**src/rtl/riscv_pipe_pkg.sv**
```systemverilog
// rtl/riscv_pipe_pkg.sv - shared pipeline clear codes and hazard controller states
package riscv_pipe_pkg;

  localparam logic [1:0] CLR_PASS  = 2'b00;
  localparam logic [1:0] CLR_HOLD  = 2'b01;
  localparam logic [1:0] CLR_FLUSH = 2'b11;

  typedef enum logic [1:0] {
    ST_RUN      = 2'd0,
    ST_MD_BUSY  = 2'd1,
    ST_MEM_WAIT = 2'd2
  } hazard_state_t;

endpackage

```
**src/rtl/hazard_ctrl_stall_timer.sv**
```systemverilog
// rtl/hazard_ctrl_stall_timer.sv - loadable down-counter with zero flag for mul/div occupancy
module stall_timer #(
  parameter int CNT_W = 4
) (
  input  logic             clk_i,
  input  logic             rst_i,
  input  logic             load_i,
  input  logic [CNT_W-1:0] load_val_i,
  input  logic             en_i,
  output logic             zero_o
);

  logic [CNT_W-1:0] cnt_q;
  logic [CNT_W-1:0] cnt_d;

  // Load has priority over decrement; the count never wraps below zero.
  always_comb begin
    cnt_d = cnt_q;
    if (load_i) begin
      cnt_d = load_val_i;
    end else if (en_i && (cnt_q != '0)) begin
      cnt_d = cnt_q - 1'b1;
    end
  end

  // Count register, cleared immediately by reset.
  always_ff @(posedge clk_i or posedge rst_i) begin
    if (rst_i) begin
      cnt_q <= '0;
    end else begin
      cnt_q <= cnt_d;
    end
  end

  assign zero_o = (cnt_q == '0);

endmodule

```
**src/rtl/hazard_ctrl.sv**
```systemverilog
// rtl/hazard_ctrl.sv - five-stage pipeline hazard controller (load-use, branch, mul/div, mem wait)
module hazard_ctrl
  import riscv_pipe_pkg::*;
#(
  parameter int MD_CYCLES = 8,
  parameter int CNT_W     = 4
) (
  input  logic        clk,
  input  logic        rst,
  input  logic [4:0]  id_rs1,
  input  logic [4:0]  id_rs2,
  input  logic        id_uses_rs1,
  input  logic        id_uses_rs2,
  input  logic [4:0]  ex_rd,
  input  logic        ex_mem_read,
  input  logic        ex_md_start,
  input  logic        ex_branch_taken,
  input  logic        mem_req,
  input  logic        mem_ready,
  output logic [1:0]  clr_ifid,
  output logic [1:0]  clr_idex,
  output logic [1:0]  clr_exmem,
  output logic [1:0]  clr_memwb,
  output logic        pc_hold,
  output logic        busy,
  output logic [15:0] stall_cycles
);

  // The entry cycle in RUN is the first of MD_CYCLES, and the zero-count
  // cycle in MD_BUSY is the last, so the timer starts at MD_CYCLES-2.
  localparam bit               MD_STALLS = (MD_CYCLES > 1);
  localparam logic [CNT_W-1:0] MD_LOAD   = MD_STALLS ? CNT_W'(MD_CYCLES - 2) : '0;

  hazard_state_t state_q, state_d;
  hazard_state_t saved_q, saved_d;
  hazard_state_t eff_state;
  logic          md_load, md_dec, md_zero;
  logic          mem_stall, load_use;
  logic [15:0]   stall_q, stall_d;

  assign mem_stall = mem_req & ~mem_ready;
  assign load_use  = ex_mem_read && (ex_rd != 5'd0) &&
                     ((id_uses_rs1 && (id_rs1 == ex_rd)) ||
                      (id_uses_rs2 && (id_rs2 == ex_rd)));

  stall_timer #(
    .CNT_W(CNT_W)
  ) u_md_timer (
    .clk_i     (clk),
    .rst_i     (rst),
    .load_i    (md_load),
    .load_val_i(MD_LOAD),
    .en_i      (md_dec),
    .zero_o    (md_zero)
  );

  // Prioritised hazard resolution; leaving MEM_WAIT evaluates from the restored state.
  always_comb begin
    clr_ifid  = CLR_PASS;
    clr_idex  = CLR_PASS;
    clr_exmem = CLR_PASS;
    clr_memwb = CLR_PASS;
    pc_hold   = 1'b0;
    md_load   = 1'b0;
    md_dec    = 1'b0;
    eff_state = (state_q == ST_MEM_WAIT) ? saved_q : state_q;
    state_d   = ST_RUN;
    saved_d   = saved_q;
    if (rst) begin
      clr_ifid  = CLR_FLUSH;
      clr_idex  = CLR_FLUSH;
      clr_exmem = CLR_FLUSH;
      clr_memwb = CLR_FLUSH;
      pc_hold   = 1'b1;
      saved_d   = ST_RUN;
    end else if (mem_stall) begin
      clr_ifid  = CLR_HOLD;
      clr_idex  = CLR_HOLD;
      clr_exmem = CLR_HOLD;
      clr_memwb = CLR_FLUSH;
      pc_hold   = 1'b1;
      state_d   = ST_MEM_WAIT;
      saved_d   = eff_state;
    end else if (eff_state == ST_MD_BUSY) begin
      if (!md_zero) begin
        clr_ifid  = CLR_HOLD;
        clr_idex  = CLR_HOLD;
        clr_exmem = CLR_FLUSH;
        pc_hold   = 1'b1;
        md_dec    = 1'b1;
        state_d   = ST_MD_BUSY;
      end
    end else if (ex_md_start && MD_STALLS) begin
      clr_ifid  = CLR_HOLD;
      clr_idex  = CLR_HOLD;
      clr_exmem = CLR_FLUSH;
      pc_hold   = 1'b1;
      md_load   = 1'b1;
      state_d   = ST_MD_BUSY;
    end else if (ex_branch_taken) begin
      clr_ifid  = CLR_FLUSH;
      clr_idex  = CLR_FLUSH;
    end else if (load_use) begin
      clr_ifid  = CLR_HOLD;
      clr_idex  = CLR_FLUSH;
      pc_hold   = 1'b1;
    end
  end

  // Saturating count of PC-hold cycles.
  always_comb begin
    stall_d = stall_q;
    if (pc_hold && (stall_q != 16'hFFFF)) begin
      stall_d = stall_q + 16'd1;
    end
  end

  // State, saved state and performance counter registers.
  always_ff @(posedge clk or posedge rst) begin
    if (rst) begin
      state_q <= ST_RUN;
      saved_q <= ST_RUN;
      stall_q <= '0;
    end else begin
      state_q <= state_d;
      saved_q <= saved_d;
      stall_q <= stall_d;
    end
  end

  assign busy         = ~rst && (state_q != ST_RUN);
  assign stall_cycles = stall_q;

endmodule
```
**config.mk**
```make
export PLATFORM = ihp-sg13g2
export DESIGN_NAME = hazard_ctrl
export DESIGN_NICKNAME = d
export VERILOG_FILES = /design/src/rtl/riscv_pipe_pkg.sv /design/src/rtl/hazard_ctrl_stall_timer.sv /design/src/rtl/hazard_ctrl.sv
export SDC_FILE = /design/constraint.sdc
export NUM_CORES = 1
export LEC_CHECK = 0
export BUFFER_PORTS_ARGS = -buffer_cell sg13g2_buf_2
export CORE_MARGIN = 20
export CORE_UTILIZATION = 51
export CTS_CLUSTER_SIZE = 8
export DETAILED_ROUTE_END_ITERATION = 10
export PLACE_DENSITY_LB_ADDON = 0.08
export SETUP_SLACK_MARGIN = 0.1
export SLEW_MARGIN = 5
export SYNTH_ARGS = -nofsm -noshare
export SYNTH_HDL_FRONTEND = slang
export SYNTH_SLANG_ARGS = --single-unit
```
**constraint.sdc**
```tcl
create_clock -name clk -period 1.7 [get_ports clk]
set_clock_uncertainty 0.2 [all_clocks]
set_input_delay 0.255 -clock clk [delete_from_list [all_inputs] [get_ports clk]]
set_output_delay 0.255 -clock clk [all_outputs]
set_load 0.01 [all_outputs]
```
**ihp-sg13g2_excerpts/config.mk**
```make
# Excerpt of ihp-sg13g2/config.mk
# A value set with ?= is a default, which the design's own settings replace.
export DONT_USE_CELLS += \
sg13g2_lgcp_1 \
sg13g2_sighold \
sg13g2_slgcp_1 \
sg13g2_dfrbp_2
export CORE_MARGIN ?= 17.5
export PLACE_DENSITY ?= 0.65
export MIN_ROUTING_LAYER    ?= Metal2
export MAX_ROUTING_LAYER    ?= Metal5
```
**ihp-sg13g2_excerpts/tech.lef**
```lef
# Excerpt of ihp-sg13g2/lef/sg13g2_tech.lef
LAYER Metal2
  TYPE ROUTING ;
  DIRECTION VERTICAL ;
  PITCH 0.48 ;
  WIDTH 0.20 ;
END Metal2
LAYER Metal3
  TYPE ROUTING ;
  DIRECTION HORIZONTAL ;
  PITCH 0.42 ;
  WIDTH 0.20 ;
END Metal3
LAYER Metal4
  TYPE ROUTING ;
  DIRECTION VERTICAL ;
  PITCH 0.48 ;
  WIDTH 0.20 ;
END Metal4
LAYER Metal5
  TYPE ROUTING ;
  DIRECTION HORIZONTAL ;
  PITCH 0.42 ;
  WIDTH 0.20 ;
END Metal5
# Excerpt of ihp-sg13g2/lef/sg13g2_stdcell.lef
SITE CoreSite
  CLASS CORE ;
  SIZE 0.48 BY 3.78 ;
END CoreSite
```
**ihp-sg13g2_excerpts/setRC.tcl**
```tcl
# Excerpt of ihp-sg13g2/setRC.tcl
# Resistance in kohm and capacitance in pF, per um of wire. Final timing uses extracted values instead.
set_layer_rc -layer Metal2 -resistance 2.53519E-03 -capacitance 1.69121E-04
set_layer_rc -layer Metal3 -resistance 1.54329E-03 -capacitance 1.82832E-04
set_layer_rc -layer Metal4 -resistance 6.31424E-04 -capacitance 1.66454E-04
set_layer_rc -layer Metal5 -resistance 6.84051E-04 -capacitance 8.57431E-05
set_wire_rc -signal -resistance 2.07259E-03 -capacitance 1.73072E-04
set_wire_rc -clock -resistance 2.48603E-03 -capacitance 1.44812E-04
```
**ihp-sg13g2_excerpts/cells.lib**
```liberty
/* Parts of the Liberty data used for synthesis and timing (excerpt, values as in the source).
   Cells: for some kinds of gate, the type with the most total area after synthesis (run 1). Some
   cells of the worst setup path after layout (run 1) are included. Delay tables are given for some
   arcs of that path, cut to the rows and columns near its slews and loads. Of an arc's conditions,
   only those that set its delay on the path are kept. Further tables are examples, with their first
   few index points only. Everything else is left out. */
/* ihp-sg13g2/lib/sg13g2_stdcell_typ_1p20V_25C.lib */
library (sg13g2_stdcell_typ_1p20V_25C) {
  delay_model : table_lookup;
  capacitive_load_unit (1,pf);
  leakage_power_unit : "1pW";
  time_unit : "1ns";
  voltage_unit : "1V";
  nom_temperature : 25;
  nom_voltage : 1.2;
  operating_conditions (sg13g2_stdcell_typ_1p20V_25C) {
    process : 1;
    temperature : 25;
    voltage : 1.2;
  }
  power_lut_template (POWER_7x7ds1) {
    variable_1 : input_transition_time;
    variable_2 : total_output_net_capacitance;
  }
  lu_table_template (TIMING_DELAY_7x7ds1) {
    variable_1 : input_net_transition;
    variable_2 : total_output_net_capacitance;
  }
  power_lut_template (passive_POWER_7x1ds1) {
    variable_1 : input_transition_time;
  }
  cell (sg13g2_a22oi_1) {
    area : 10.8486;
    pin (Y) {
      direction : "output";
      function : "!((A1*A2)+(B1*B2))";
      max_capacitance : 0.3;
      timing () {
        related_pin : "A1";
        timing_sense : negative_unate;
        timing_type : combinational;
        when : "(A2 * B1)";
        cell_fall (TIMING_DELAY_7x7ds1) {
          index_1 ("0.0966, 0.174");
          index_2 ("0.001, 0.0234, 0.039");
          values ( \
            "0.0760862, 0.181709, 0.246306", \
            "0.0964667, 0.219119, 0.286968" \
          );
        }
      }
    }
    pin (A1) {
      direction : "input";
      capacitance : 0.00310361;
    }
    pin (A2) {
      direction : "input";
      capacitance : 0.00309569;
    }
    pin (B1) {
      direction : "input";
      capacitance : 0.00303787;
    }
    pin (B2) {
      direction : "input";
      capacitance : 0.00301539;
    }
  }
  cell (sg13g2_and2_1) {
    area : 9.072;
    cell_leakage_power : 137.61;
    pin (X) {
      direction : "output";
      function : "(A*B)";
      max_capacitance : 0.3;
    }
    pin (A) {
      direction : "input";
      capacitance : 0.00254256;
    }
    pin (B) {
      direction : "input";
      capacitance : 0.00253612;
    }
  }
  cell (sg13g2_buf_2) {
    area : 9.072;
    pin (X) {
      direction : "output";
      function : "A";
      max_capacitance : 0.6;
      timing () {
        related_pin : "A";
        timing_sense : positive_unate;
        timing_type : combinational;
        cell_rise (TIMING_DELAY_7x7ds1) {
          index_1 ("0.0186, 0.0966, 0.174, 0.3294");
          index_2 ("0.001, 0.0468");
          values ( \
            "0.0560683, 0.126202", \
            "0.0935084, 0.164723", \
            "0.117733, 0.190429", \
            "0.152792, 0.229717" \
          );
        }
        cell_fall (TIMING_DELAY_7x7ds1) {
          index_1 ("0.0186, 0.0966");
          index_2 ("0.001, 0.0468");
          values ( \
            "0.0610477, 0.122568", \
            "0.0973287, 0.160149" \
          );
        }
      }
    }
    pin (A) {
      direction : "input";
      capacitance : 0.00261926;
    }
  }
  cell (sg13g2_dfrbpq_1) {
    area : 48.9888;
    cell_leakage_power : 510.516;
    pin (Q) {
      direction : "output";
      function : "IQ";
      max_capacitance : 0.3;
    }
    pin (CLK) {
      direction : "input";
      capacitance : 0.00276968;
      internal_power () {
        rise_power (passive_POWER_7x1ds1) {
          index_1 ("0.0186, 0.0966");
          values ( \
            "0.0110468, 0.0106605" \
          );
        }
      }
    }
    pin (D) {
      direction : "input";
      capacitance : 0.00141962;
    }
    pin (RESET_B) {
      direction : "input";
      capacitance : 0.00508666;
    }
    ff (IQ,IQN) {
      clear : "RESET_B'";
      clocked_on : "CLK";
      next_state : "D";
    }
  }
  cell (sg13g2_nor4_1) {
    area : 10.8864;
    pin (Y) {
      direction : "output";
      function : "!(A+B+C+D)";
      max_capacitance : 0.3;
      timing () {
        related_pin : "B";
        timing_sense : negative_unate;
        timing_type : combinational;
        cell_rise (TIMING_DELAY_7x7ds1) {
          index_1 ("0.0186, 0.0966");
          index_2 ("0.001, 0.0234");
          values ( \
            "0.110973, 0.377816", \
            "0.136035, 0.404107" \
          );
        }
      }
    }
    pin (A) {
      direction : "input";
      capacitance : 0.00298675;
    }
    pin (B) {
      direction : "input";
      capacitance : 0.003003;
    }
    pin (C) {
      direction : "input";
      capacitance : 0.00297233;
    }
    pin (D) {
      direction : "input";
      capacitance : 0.00283259;
    }
  }
  cell (sg13g2_o21ai_1) {
    area : 9.072;
    cell_leakage_power : 126.64;
    pin (Y) {
      direction : "output";
      function : "!((A1+A2)*B1)";
      max_capacitance : 0.3;
      timing () {
        related_pin : "A1";
        timing_sense : negative_unate;
        timing_type : combinational;
        cell_rise (TIMING_DELAY_7x7ds1) {
          index_1 ("0.0186, 0.0966, 0.174");
          index_2 ("0.001, 0.0234");
          values ( \
            "0.0668415, 0.223627", \
            "0.0953483, 0.256032", \
            "0.113884, 0.283765" \
          );
        }
      }
    }
    pin (A1) {
      direction : "input";
      capacitance : 0.00337155;
    }
    pin (A2) {
      direction : "input";
      capacitance : 0.0033406;
    }
    pin (B1) {
      direction : "input";
      capacitance : 0.00320963;
    }
  }
  cell (sg13g2_xor2_1) {
    area : 14.5152;
    cell_leakage_power : 184.817;
    pin (X) {
      direction : "output";
      function : "(A^B)";
      max_capacitance : 0.3;
      timing () {
        related_pin : "A";
        timing_sense : positive_unate;
        timing_type : combinational;
        when : "!B";
        cell_fall (TIMING_DELAY_7x7ds1) {
          index_1 ("0.0186, 0.0966, 0.174");
          index_2 ("0.001, 0.0234");
          values ( \
            "0.0876569, 0.14919", \
            "0.116582, 0.179129", \
            "0.136023, 0.200303" \
          );
        }
      }
      internal_power () {
        related_pin : "B";
        rise_power (POWER_7x7ds1) {
          index_1 ("0.0186, 0.0966");
          index_2 ("0.001, 0.0234");
          values ( \
            "0.00742155, 0.00698425", \
            "0.00669373, 0.00663575" \
          );
        }
      }
    }
    pin (A) {
      direction : "input";
      capacitance : 0.00574527;
    }
    pin (B) {
      direction : "input";
      capacitance : 0.00513561;
    }
  }
}
```
# Use of the excerpt's cells after synthesis (run 1)
[synth_cells_by_type] cell="dfrbpq_1" count=24 total_area_um2=1175.7
[synth_cells_by_type] cell="xor2_1" count=13 total_area_um2=188.7
[synth_cells_by_type] cell="o21ai_1" count=14 total_area_um2=127.0
[synth_cells_by_type] cell="and2_1" count=8 total_area_um2=72.6
[synth_cells_by_type] cell="nor4_1" count=5 total_area_um2=54.4
[synth_cells_by_type] cell="a22oi_1" count=3 total_area_um2=32.5
[synth_cells_by_type] cell="other types (24)" count=82 total_area_um2=831.0
[synth_cells_by_type] cell="total" count=149 total_area_um2=2482.0

# Slew, load and delay along the final worst setup path (run 1)
# Loads are pin plus wire capacitance. Wire resistance can move a delay away from a plain table lookup.
[layout_path_start] kind="input port to output port" input_arrival_ns=0.2550
[layout_arcs] cell="buf_2" arc="A to X" edges="fall to fall" wire_delay_in_ns=0.0000 input_transition_ns=0.0001 output_load_pF=0.0217 cell_delay_ns=0.0799
[layout_arcs] cell="xor2_1" arc="A to X" edges="fall to fall" wire_delay_in_ns=0.0004 input_transition_ns=0.0445 output_load_pF=0.0046 cell_delay_ns=0.1072
[layout_arcs] cell="nor4_1" arc="B to Y" edges="fall to rise" wire_delay_in_ns=0.0000 input_transition_ns=0.0496 output_load_pF=0.0040 cell_delay_ns=0.1563
[layout_arcs] cell="a22oi_1" arc="A1 to Y" edges="rise to fall" wire_delay_in_ns=0.0000 input_transition_ns=0.1312 output_load_pF=0.0103 cell_delay_ns=0.1319
[layout_arcs] cell="buf_1" arc="A to X" edges="fall to fall" wire_delay_in_ns=0.0001 input_transition_ns=0.0970 output_load_pF=0.0040 cell_delay_ns=0.0932
[layout_arcs] cell="buf_1" arc="A to X" edges="fall to fall" wire_delay_in_ns=0.0000 input_transition_ns=0.0250 output_load_pF=0.0157 cell_delay_ns=0.0916
[layout_arcs] cell="o21ai_1" arc="A1 to Y" edges="fall to rise" wire_delay_in_ns=0.0002 input_transition_ns=0.0569 output_load_pF=0.0107 cell_delay_ns=0.1494
[layout_arcs] cell="buf_2" arc="A to X" edges="rise to rise" wire_delay_in_ns=0.0001 input_transition_ns=0.1442 output_load_pF=0.0138 cell_delay_ns=0.1285
[layout_capture] t_arrival_ns=1.1942 required_time_ns=1.2450 slack_ns=0.0508

==> results of run 1 <==
-- through the flow --
stage | worst slack (ns) | utilization | hold WS, ns
finish | 0.05084 | 0.7432 | 0.01916
global route | -0.05715 | 0.7432 | 0.004526
CTS | 0.08459 | 0.7213 | 0.01072
detailed placement | 0.01228 | 0.6734 | 0.07170
global placement | 0.1009 | 0.6734 | 0.07365
floorplan | 0.1439 | - | 0.05951
-- sequential cells by signal, summed over array words and instances (netlist names) --
signal	count
u_md_timer.cnt_q	4
saved_q	2
state_q	2
stall_cycles	16
-- where the power goes --
part	internal [mW]	switching [mW]
combinational	0.196	0.192
clock	0.108	0.113
sequential	0.925	0.0582
-- timing repair --
| item | in CTS | in global routing |
|---|---|---|
| resized for setup | 5 | 17 |
| pin swaps | 12 | 11 |
| hold buffers | 0 | 0 |
| hold endpoints to repair | 0 | 0 |
| setup endpoints to repair | 14 | 24 |
| setup buffers | 15 | 3 |
-- layer usage --
| metal | GRT usage | wire, um |
|---|---|---|
| Metal2 | 0.1690 | 2996 |
| Metal3 | 0.1043 | 2480 |
| Metal4 | 0 | 167 |
| Metal5 | 0 | 1 |
-- logic make-up (layout without fill, tap and decap cells) --
logic type,count (synthesis),count (layout),synth area share
AOI/OAI and AO/OA,29,29,0.1169
muxes,2,2,0.01462
xor gates and xnor gates,24,24,0.1404
DFF,24,24,0.4737
buffers and inverters,15,98,0.03509
and+or+nand+nor,55,55,0.2193
-- synthesized netlist by cell type (all sizes together) --
cell	count
dfrbpq	24
o21ai	14
xor2	13
inv	12
xnor2	11
nand2	9
a21oi	8
and2	8
nor2	7
nor4	6
nand2b	4
nand3	4
nor3	4
a21o	3
a22oi	3
and3	3
buf	3
and4	2
mux2	2
nand3b	2
nand4	2
a221oi	1
nor2b	1
or2	1
or3	1
or4	1
-- area by class of cell --
type | count | area (um^2)
clock buffer | 5 | 72.58
inverter | 12 | 65.32
timing repair buffer | 81 | 722.1
multi-input combinational | 110 | 1283
fill | 211 | 1149
sequential | 24 | 1181
-- worst paths after layout --
check                                       startpoint                            to  slack (ns)  cells past startpoint
min in group asynchronous                          rst          state_q[1]$_DFF_PP0_        0.19                      2
hold / removal                                     rst        saved_q[0]$_DFFE_PP0P_        0.02                      2
setup / recovery                              ex_rd[2]                       pc_hold        0.05                      8
hold reg to reg            stall_cycles[3]$_DFFE_PP0P_   stall_cycles[3]$_DFFE_PP0P_        0.08                      1
setup reg to reg                  state_q[1]$_DFF_PP0_   stall_cycles[9]$_DFFE_PP0P_        0.12                      9
max in group asynchronous                          rst  stall_cycles[12]$_DFFE_PP0P_        0.65                      4
-- layout by cell type (no fill, tap or decap), types with 2 or more instances in the layout --
cell,instances
buf_2,56
buf_1,23
dfrbpq_1,21
o21ai_1,14
xor2_1,13
inv_1,12
xnor2_1,11
nand2_1,9
and2_1,7
nor2_1,6
a21oi_2,5
buf_4,5
nor4_2,4
nand2b_1,4
nand3_1,4
a22oi_1,3
and3_1,3
nor3_1,3
a21oi_1,3
dfrbpq_2,3
nor4_1,2
nand3b_1,2
nand4_1,2
a21o_1,2
buf_8,2
-- worst reg2reg max path, stage by stage, from the launching register on --
cell and delay, ns:
dfrbpq_2 0.20, inv_1 0.06, a22oi_1 0.17, mux2_2 0.24
buf_1 0.08, buf_2 0.10, a21oi_2 0.11, buf_2 0.11
o21ai_1 0.09, xnor2_1 0.11
==> results_dict.tcl, run 1 <==
set metrics [dict create \
    ctsLongestPathBuffers 2 \
    place_congestion 0.6203 \
    drv_fanout 0 \
    die_h_um 109.8 \
    viasPerCell 5.832 \
    drt_iter0_drc 65 \
    synth_area_per_cell_um2 16.66 \
    syn_to_final_growth_pct 33.92 \
    yosys_warnings 1 \
    path_buf_inv 4 \
    leakagePower_nw 92.73 \
    yosysTopAreaCell "dfrbpq_1" \
    synth-seq-area-share 0.4737 \
    placedCellCount 209 \
    syn_nets 173 \
    synth_area_leaders "dfrbpq_1 47%, xor2_1 7.6%, xnor2_1 6.4%" \
    cts_sinks 24 \
    clock_latency_ns 0.19 \
    startpoint_type "input pin" \
    die_w_um 109.8 \
    critPathKind "input pin to output port" \
    cp-end-kind "output port" \
    ios 50 \
    setup_violations 0 \
    grt_max_degree 9 \
    slowest_stage "nor4_1" \
    start_util 0.5550 \
    finalHoldViolations 0 \
    tightest_slew_ns 0.2340 \
    drive_gt1_frac 0.3534 \
    drtPass1Iterations 4 \
    vias 1353 \
    setup-tns-final_ns 0 \
    io_buffers 49 \
    hpwl_um 4405 \
    max-slew-margin-rel 0.9067 \
    critPathArrivalTime_ns 1.19 \
    crit_path_max_fanout 3 \
    htreeDepth 2 \
    path_cells "buf_2 > xor2_1 > nor4_1 > a22oi_1 > buf_1 > buf_1 > o21ai_1 > buf_2" \
    cpLargestDelayFamily "buffers and inverters" \
    final_antenna_net_count 0 \
    grt_use_total 0.06626 \
    ir_worst_vdd_v 0.005298 \
    grt_pass1_wl_um 8827 \
    period_minus_slack_ns 1.649 \
    cts_tree "built" \
    num_tap_cells 0 \
    rsz0062_at_grt "true" \
    final.period_utilization 0.9701 \
    synth_top_area_frac 0.4737 \
    power.total_mw 1.592 \
    drv_cap 0 \
    placed_area_mm2 0.003012 \
    core_mm2 0.004473 \
    wl_per_cell_um 24.34 \
    grt_pass1_vias 1366 \
    grt_antenna_before_repair 0 \
    numCtsBuffers 5 \
    diodes 0 \
    syn-cell-area_mm2 0.002482 \
    wl_um 5646 \
    status "completed" \
    num-nets-final 258 \
    drc_errors 0 \
    crit_required_ns 1.24 \
    final_max_slew_viol_count 0 \
    cts_root_buffer "buf_4" \
    min_path_type "input pin to flop" \
    clk_pin_slew_ns 0.04 \
    fmax_mhz 606.4 \
    rows 17 \
    p_per_area_mw_per_mm2 478.9 \
    max_stage_delay_ns 0.16 \
    final_cells 232 \
    netlist_instances 149 \
    ys_ff_latch 24 \
    stdcell_area_mm2 0.003324 \
    dieArea_mm2 0.01205 \
    yosysUniqueCellTypes 30 \
    gr-total-overflow 0 \
]
Note: power is estimated with default switching activity, not from simulation.
==> inputs of run 2 (changes only) <==
--- a/config.mk
+++ b/config.mk
@@ -6,8 +6,10 @@
 export NUM_CORES = 1
 export LEC_CHECK = 0
 export BUFFER_PORTS_ARGS = -buffer_cell sg13g2_buf_2
+export CELL_PAD_IN_SITES_DETAIL_PLACEMENT = 0
+export CELL_PAD_IN_SITES_GLOBAL_PLACEMENT = 1
 export CORE_MARGIN = 20
-export CORE_UTILIZATION = 51
+export CORE_UTILIZATION = 40
 export CTS_CLUSTER_SIZE = 8
 export DETAILED_ROUTE_END_ITERATION = 10
 export PLACE_DENSITY_LB_ADDON = 0.08
==> run 2 against run 1 <==
Compared with the run above: critical path depth did not move; sequential share of layout area rose by 0.16 points; global-route usage shrank 1.3 points; combinational power barely moved; worst setup slack improved by 0.061 ns; die area up 17%; first-iteration DRC count increased by 29%; sequential power is 0.7% lower; clock-buffer cell count unchanged; largest power group unchanged.
==> results_dict.tcl, run 2 (same netlist as run 1, synthesis figures left out) <==
set metrics [dict create \
    holdBufCountCts 0 \
    crit_required_ns 1.24 \
    fill_cells 337 \
    period_minus_slack_ns 1.589 \
    numCtsBuffers 5 \
    grt_max_degree 9 \
    slowest_stage "o21ai_1" \
    stdcell_area_mm2 0.003309 \
    cp-end-kind "output port" \
    cts_tree "built" \
    critPathKind "input pin to output port" \
    drv_fanout 0 \
    ir_worst_vdd_v 0.002902 \
    power.switching_mw 0.3624 \
    num-nets-final 251 \
    setup-tns-final_ns 0 \
    start_util 0.4196 \
    cts_sinks 24 \
    swShare 0.2276 \
    place_congestion 0.5388 \
    final_antenna_net_count 0 \
    power_frac_seq 0.613 \
    ctsLongestPathBuffers 2 \
    worst_slack_ns 0.1114 \
    leakagePower_nw 181.4 \
    min_path_type "input pin to flop" \
    io_buffers 49 \
    cpMostUsedCell "buf_2" \
    grt_antenna_before_repair 0 \
    combPwrFrac 0.246 \
    final.period_utilization 0.9345 \
    dieArea_mm2 0.01411 \
    placedCellCount 210 \
    critPathArrivalTime_ns 1.13 \
    drc_errors 0 \
    p_per_area_mw_per_mm2 481.2 \
    startpoint_type "input pin" \
    core_mm2 0.005915 \
    path_buf_inv 2 \
    final_max_slew_viol_count 0 \
    num_tap_cells 0 \
    hpwl_um 4311 \
    seqCellArea_mm2 0.001181 \
    final_cells 225 \
    drv_cap 0 \
    drive_gt1_frac 0.3556 \
    finalHoldViolations 0 \
    tightest_slew_ns 0.2607 \
    grt_pass1_wl_um 8287 \
    setup_violations 0 \
    clock_latency_ns 0.19 \
    p_int_mw 1.230 \
    drtPass1Iterations 4 \
    max-slew-margin-rel 0.8960 \
    ios 50 \
    layout_common_cells "48 x buf_2, 21 x buf_1, 21 x dfrbpq_1, 14 x o21ai_1, 13 x xor2_1" \
    rows 20 \
    grt_use_total 0.05359 \
    wl_um 5346 \
    cpLargestDelayFamily "simple AND/OR/NAND/NOR gates" \
    status "completed" \
    rsz0062_at_grt "true" \
    fmax_mhz 629.5 \
    die_w_um 118.8 \
    crit_path_max_fanout 3 \
    die_h_um 118.8 \
    wl_per_cell_um 23.76 \
    drt_iter0_drc 84 \
    vias 1280 \
    path_cells "buf_2 > xor2_1 > nor4_2 > a22oi_1 > nor2_2 > nor2_1 > o21ai_1 > buf_2" \
    clkPwrFrac 0.141 \
    multi_input_area_mm2 0.001281 \
    syn_to_final_growth_pct 33.33 \
    final_common_cell "buf_2" \
    viasPerCell 5.689 \
    largest_reg_flops 16 \
    final_util 0.5595 \
    gr-total-overflow 0 \
    clk_pin_slew_ns 0.04 \
    grt_pass1_vias 1325 \
    max_stage_delay_ns 0.15 \
    cts_root_buffer "buf_4" \
    htreeDepth 2 \
    diodes 0 \
    placed_area_mm2 0.003016 \
    dp_slack_ns 0.05254 \
]
run 2: changes by cell type in the layout (fill, tap and decap cells not counted), sizes merged:
cell,before,now
buf,86,79
run 2: through the flow:
| stage | hold WS (ns) | power (mW) |
|---|---|---|
| after CTS | 0.01468 | 1.579 |
| after floorplan | 0.05951 | 1.169 |
| after global routing | 0.01763 | 1.659 |
| after detailed placement | 0.07154 | 1.344 |
| after global placement | 0.07323 | 1.336 |
| final | 0.02186 | 1.593 |
run 2: cell type report:
class | instances | area share
repair buffers | 74 | 0.2133
multi-input cells | 110 | 0.3871
inverters | 12 | 0.02083
clock buffers | 5 | 0.02193
flip-flops and latches | 24 | 0.3569
run 2: what timing repair did:
item,in CTS,in global routing
cloned,0,0
resized for setup,8,17
setup endpoints to repair,11,21
pin swaps,8,15
setup buffers,6,4
run 2: per-layer routing:
layer,part of all wire,wire length (um),track usage,vias to the layer above
Metal4,0.019,99,0,0
Metal2,0.54,2889,0.1332,575
Metal5,0,0,0,-
Metal3,0.44,2357,0.08695,18
Metal1,-,-,-,687
run 2: final timing paths:
path,startpoint,to,slack [ns],cells past startpoint
setup / recovery,ex_rd[2],clr_idex[0],0.11,8
hold / removal,rst,saved_q[0]$_DFFE_PP0P_,0.02,2
setup reg to reg,stall_cycles[0]$_DFFE_PP0P_,stall_cycles[13]$_DFFE_PP0P_,0.14,7
hold reg to reg,u_md_timer.cnt_q[3]$_DFFE_PP0P_,u_md_timer.cnt_q[3]$_DFFE_PP0P_,0.08,1
max in group asynchronous,rst,stall_cycles[0]$_DFFE_PP0P_,0.75,3
min in group asynchronous,rst,stall_cycles[9]$_DFFE_PP0P_,0.24,2
run 2: power by group through the flow:
stage	clock [mW]	combinational, mW	sequential [mW]
after floorplan	0	0.154	1.01
after global placement	0	0.353	0.982
after detailed placement	0	0.361	0.984
after CTS	0.228	0.374	0.977
after global routing	0.246	0.427	0.986
final	0.225	0.391	0.976
==> inputs of run 3 (changes only) <==
--- a/config.mk
+++ b/config.mk
@@ -12,7 +12,7 @@
 export CORE_UTILIZATION = 40
 export CTS_CLUSTER_SIZE = 8
 export DETAILED_ROUTE_END_ITERATION = 10
-export PLACE_DENSITY_LB_ADDON = 0.08
+export PLACE_DENSITY = 0.81
 export SETUP_SLACK_MARGIN = 0.1
 export SLEW_MARGIN = 5
 export SYNTH_ARGS = -nofsm -noshare
==> run 3 against run 2 <==
Compared with the run above: via count about the same; sequential power hardly changed; critical path depth is 2 lower; clock power up 4%; combinational power is 12% lower; non-clock buffer count decreased by 2; maximum frequency is 0.64% higher; power shrank 0.56%; hold slack worse by 0.0042 ns; global-route usage grew 0.43 points; largest cell class unchanged.
==> results_dict.tcl, run 3 (same netlist as run 1, synthesis figures left out) <==
set metrics [dict create \
    num-nets-final 249 \
    clk_pin_slew_ns 0.05 \
    setup-tns-final_ns 0 \
    min_from "rst" \
    syn_to_final_growth_pct 30.77 \
    leakagePower_nw 180.4 \
    die_w_um 118.8 \
    rsz0062_at_grt "true" \
    core_mm2 0.005915 \
    ctsLongestPathBuffers 2 \
    grt_pass1_vias 1347 \
    fill_cells 358 \
    viasPerCell 5.735 \
    grt_antenna_before_repair 0 \
    critPathKind "flop to output port" \
    drc_errors 0 \
    grt_pass1_wl_um 8820 \
    place_congestion 0.5865 \
    drv_cap 0 \
    swShare 0.2295 \
    final_max_slew_viol_count 0 \
    start_util 0.4196 \
    cp-end-kind "output port" \
    placedCellCount 205 \
    setup_violations 0 \
    final_common_cell "buf_2" \
    crit_required_ns 1.24 \
    grt_use_total 0.05791 \
    numCtsBuffers 5 \
    power_frac_seq 0.636 \
    num_tap_cells 0 \
    final_antenna_net_count 0 \
    r2r_slack_ns 0.14 \
    timing.rr.start "stall_cycles[2]$_DFFE_PP0P_" \
    holdBufCountCts 0 \
    hold-path-cell-count 2 \
    p_per_area_mw_per_mm2 487.9 \
    ios 50 \
    r2r_cells 8 \
    min_delay_worst_endpoint "state_q[1]$_DFF_PP0_" \
    dieArea_mm2 0.01411 \
    cts_root_buffer "buf_4" \
    ir_worst_vdd_v 0.002931 \
    tightest_slew_ns 0.2496 \
    startpoint_type "flop" \
    combPwrFrac 0.217 \
    rows 20 \
    die_h_um 118.8 \
    drt_iter0_drc 62 \
    max-slew-margin-rel 0.9004 \
    clkPwrFrac 0.147 \
    io_buffers 49 \
    period_minus_slack_ns 1.578 \
    grt_max_degree 9 \
    finalHoldViolations 0 \
    crit_path_max_fanout 4 \
    cts_tree "built" \
    power.switching_mw 0.3635 \
    layout_common_cells "57 x buf_2, 17 x dfrbpq_1, 14 x o21ai_1, 14 x buf_1, 13 x xor2_1" \
    p_int_mw 1.220 \
    wl_um 5712 \
    htreeDepth 2 \
    final_cells 223 \
    drtPass1Iterations 4 \
    fmax_mhz 633.5 \
    min_path_type "input pin to flop" \
    status "completed" \
    critPathArrivalTime_ns 1.12 \
    final.period_utilization 0.9285 \
    r2r-end "stall_cycles[8]$_DFFE_PP0P_" \
    largest_reg_flops 16 \
    drive_gt1_frac 0.3901 \
    gr-total-overflow 0 \
    hpwl_um 4456 \
    clock_latency_ns 0.20 \
    cts_sinks 24 \
    drv_fanout 0 \
    vias 1279 \
    diodes 0 \
    wl_per_cell_um 25.61 \
]
[run 3: cell count changes in the layout (fill, tap and decap cells not counted), sizes merged]
| cell | previous run | this run |
|---|---|---|
| buf | 79 | 77 |
[run 3: per-stage QoR]
| stage | utilization | total power [mW] | hold WS, ns | cell area, um^2 | setup WS [ns] |
|---|---|---|---|---|---|
| after global placement | 0.5046 | 1.320 | 0.07123 | 2985 | 0.05928 |
| after floorplan | - | 1.169 | 0.05951 | 2482 | 0.1439 |
| after CTS | 0.5347 | 1.580 | 0.007592 | 3163 | 0.09733 |
| final | 0.5488 | 1.584 | 0.01770 | 3246 | 0.1215 |
| after global routing | 0.5488 | 1.656 | 0.02146 | 3246 | 0.02574 |
| after detailed placement | 0.5046 | 1.327 | 0.08277 | 2985 | 0.03594 |
[run 3: how the worst max path moves through the flow]
| stage | to | from | slack, ns | cells past startpoint |
|---|---|---|---|---|
| 2_1_floorplan | stall_cycles[12]$_DFFE_PP0P_ | stall_cycles[0]$_DFFE_PP0P_ | 0.14 | 6 |
| 3_3_place_gp | stall_cycles[4]$_DFFE_PP0P_ | ex_rd[1] | 0.06 | 9 |
| 3_5_place_dp | stall_cycles[6]$_DFFE_PP0P_ | ex_rd[2] | 0.04 | 9 |
| 4_1_cts | clr_ifid[0] | ex_rd[2] | 0.1 | 8 |
| 5_1_grt | pc_hold | state_q[1]$_DFF_PP0_ | 0.03 | 6 |
| 6_report | clr_ifid[0] | state_q[1]$_DFF_PP0_ | 0.12 | 6 |
[run 3: cell type report]
| cell class | instances | area [um^2] | area share |
|---|---|---|---|
| multi-input combinational | 110 | 1274 | 0.3924 |
| clock buffer | 5 | 72.58 | 0.02236 |
| inverter | 12 | 68.95 | 0.02124 |
| sequential | 24 | 1188 | 0.3661 |
| timing repair buffer | 72 | 642.3 | 0.1979 |
[run 3: critical path, stage by stage, from the launching register on]
cell,delay (ns)
dfrbpq_2,0.20
and2_1,0.08
a22oi_1,0.13
mux2_2,0.22
and2_2,0.12
o21ai_1,0.06
buf_2,0.12
[run 3: what timing repair did]
action | CTS | global route
pin swaps | 9 | 9
gates resized for setup | 12 | 12
setup buffers | 7 | 6
cloned | 0 | 0
endpoints found under the setup margin | 15 | 21
[run 3: metal layers]
layer,track usage,routed length [um]
Metal2,0.1516,3197
Metal3,0.08822,2359
Metal4,0,154
Metal5,0,0
[run 3: power by group through the flow]
stage	Clock, mW	Sequential [mW]	Combinational [mW]
CTS	0.238	1.00	0.339
floorplan	0	1.01	0.154
finish	0.233	1.01	0.343
detailed placement	0	1.00	0.324
global route	0.261	1.02	0.376
global placement	0	1.00	0.320
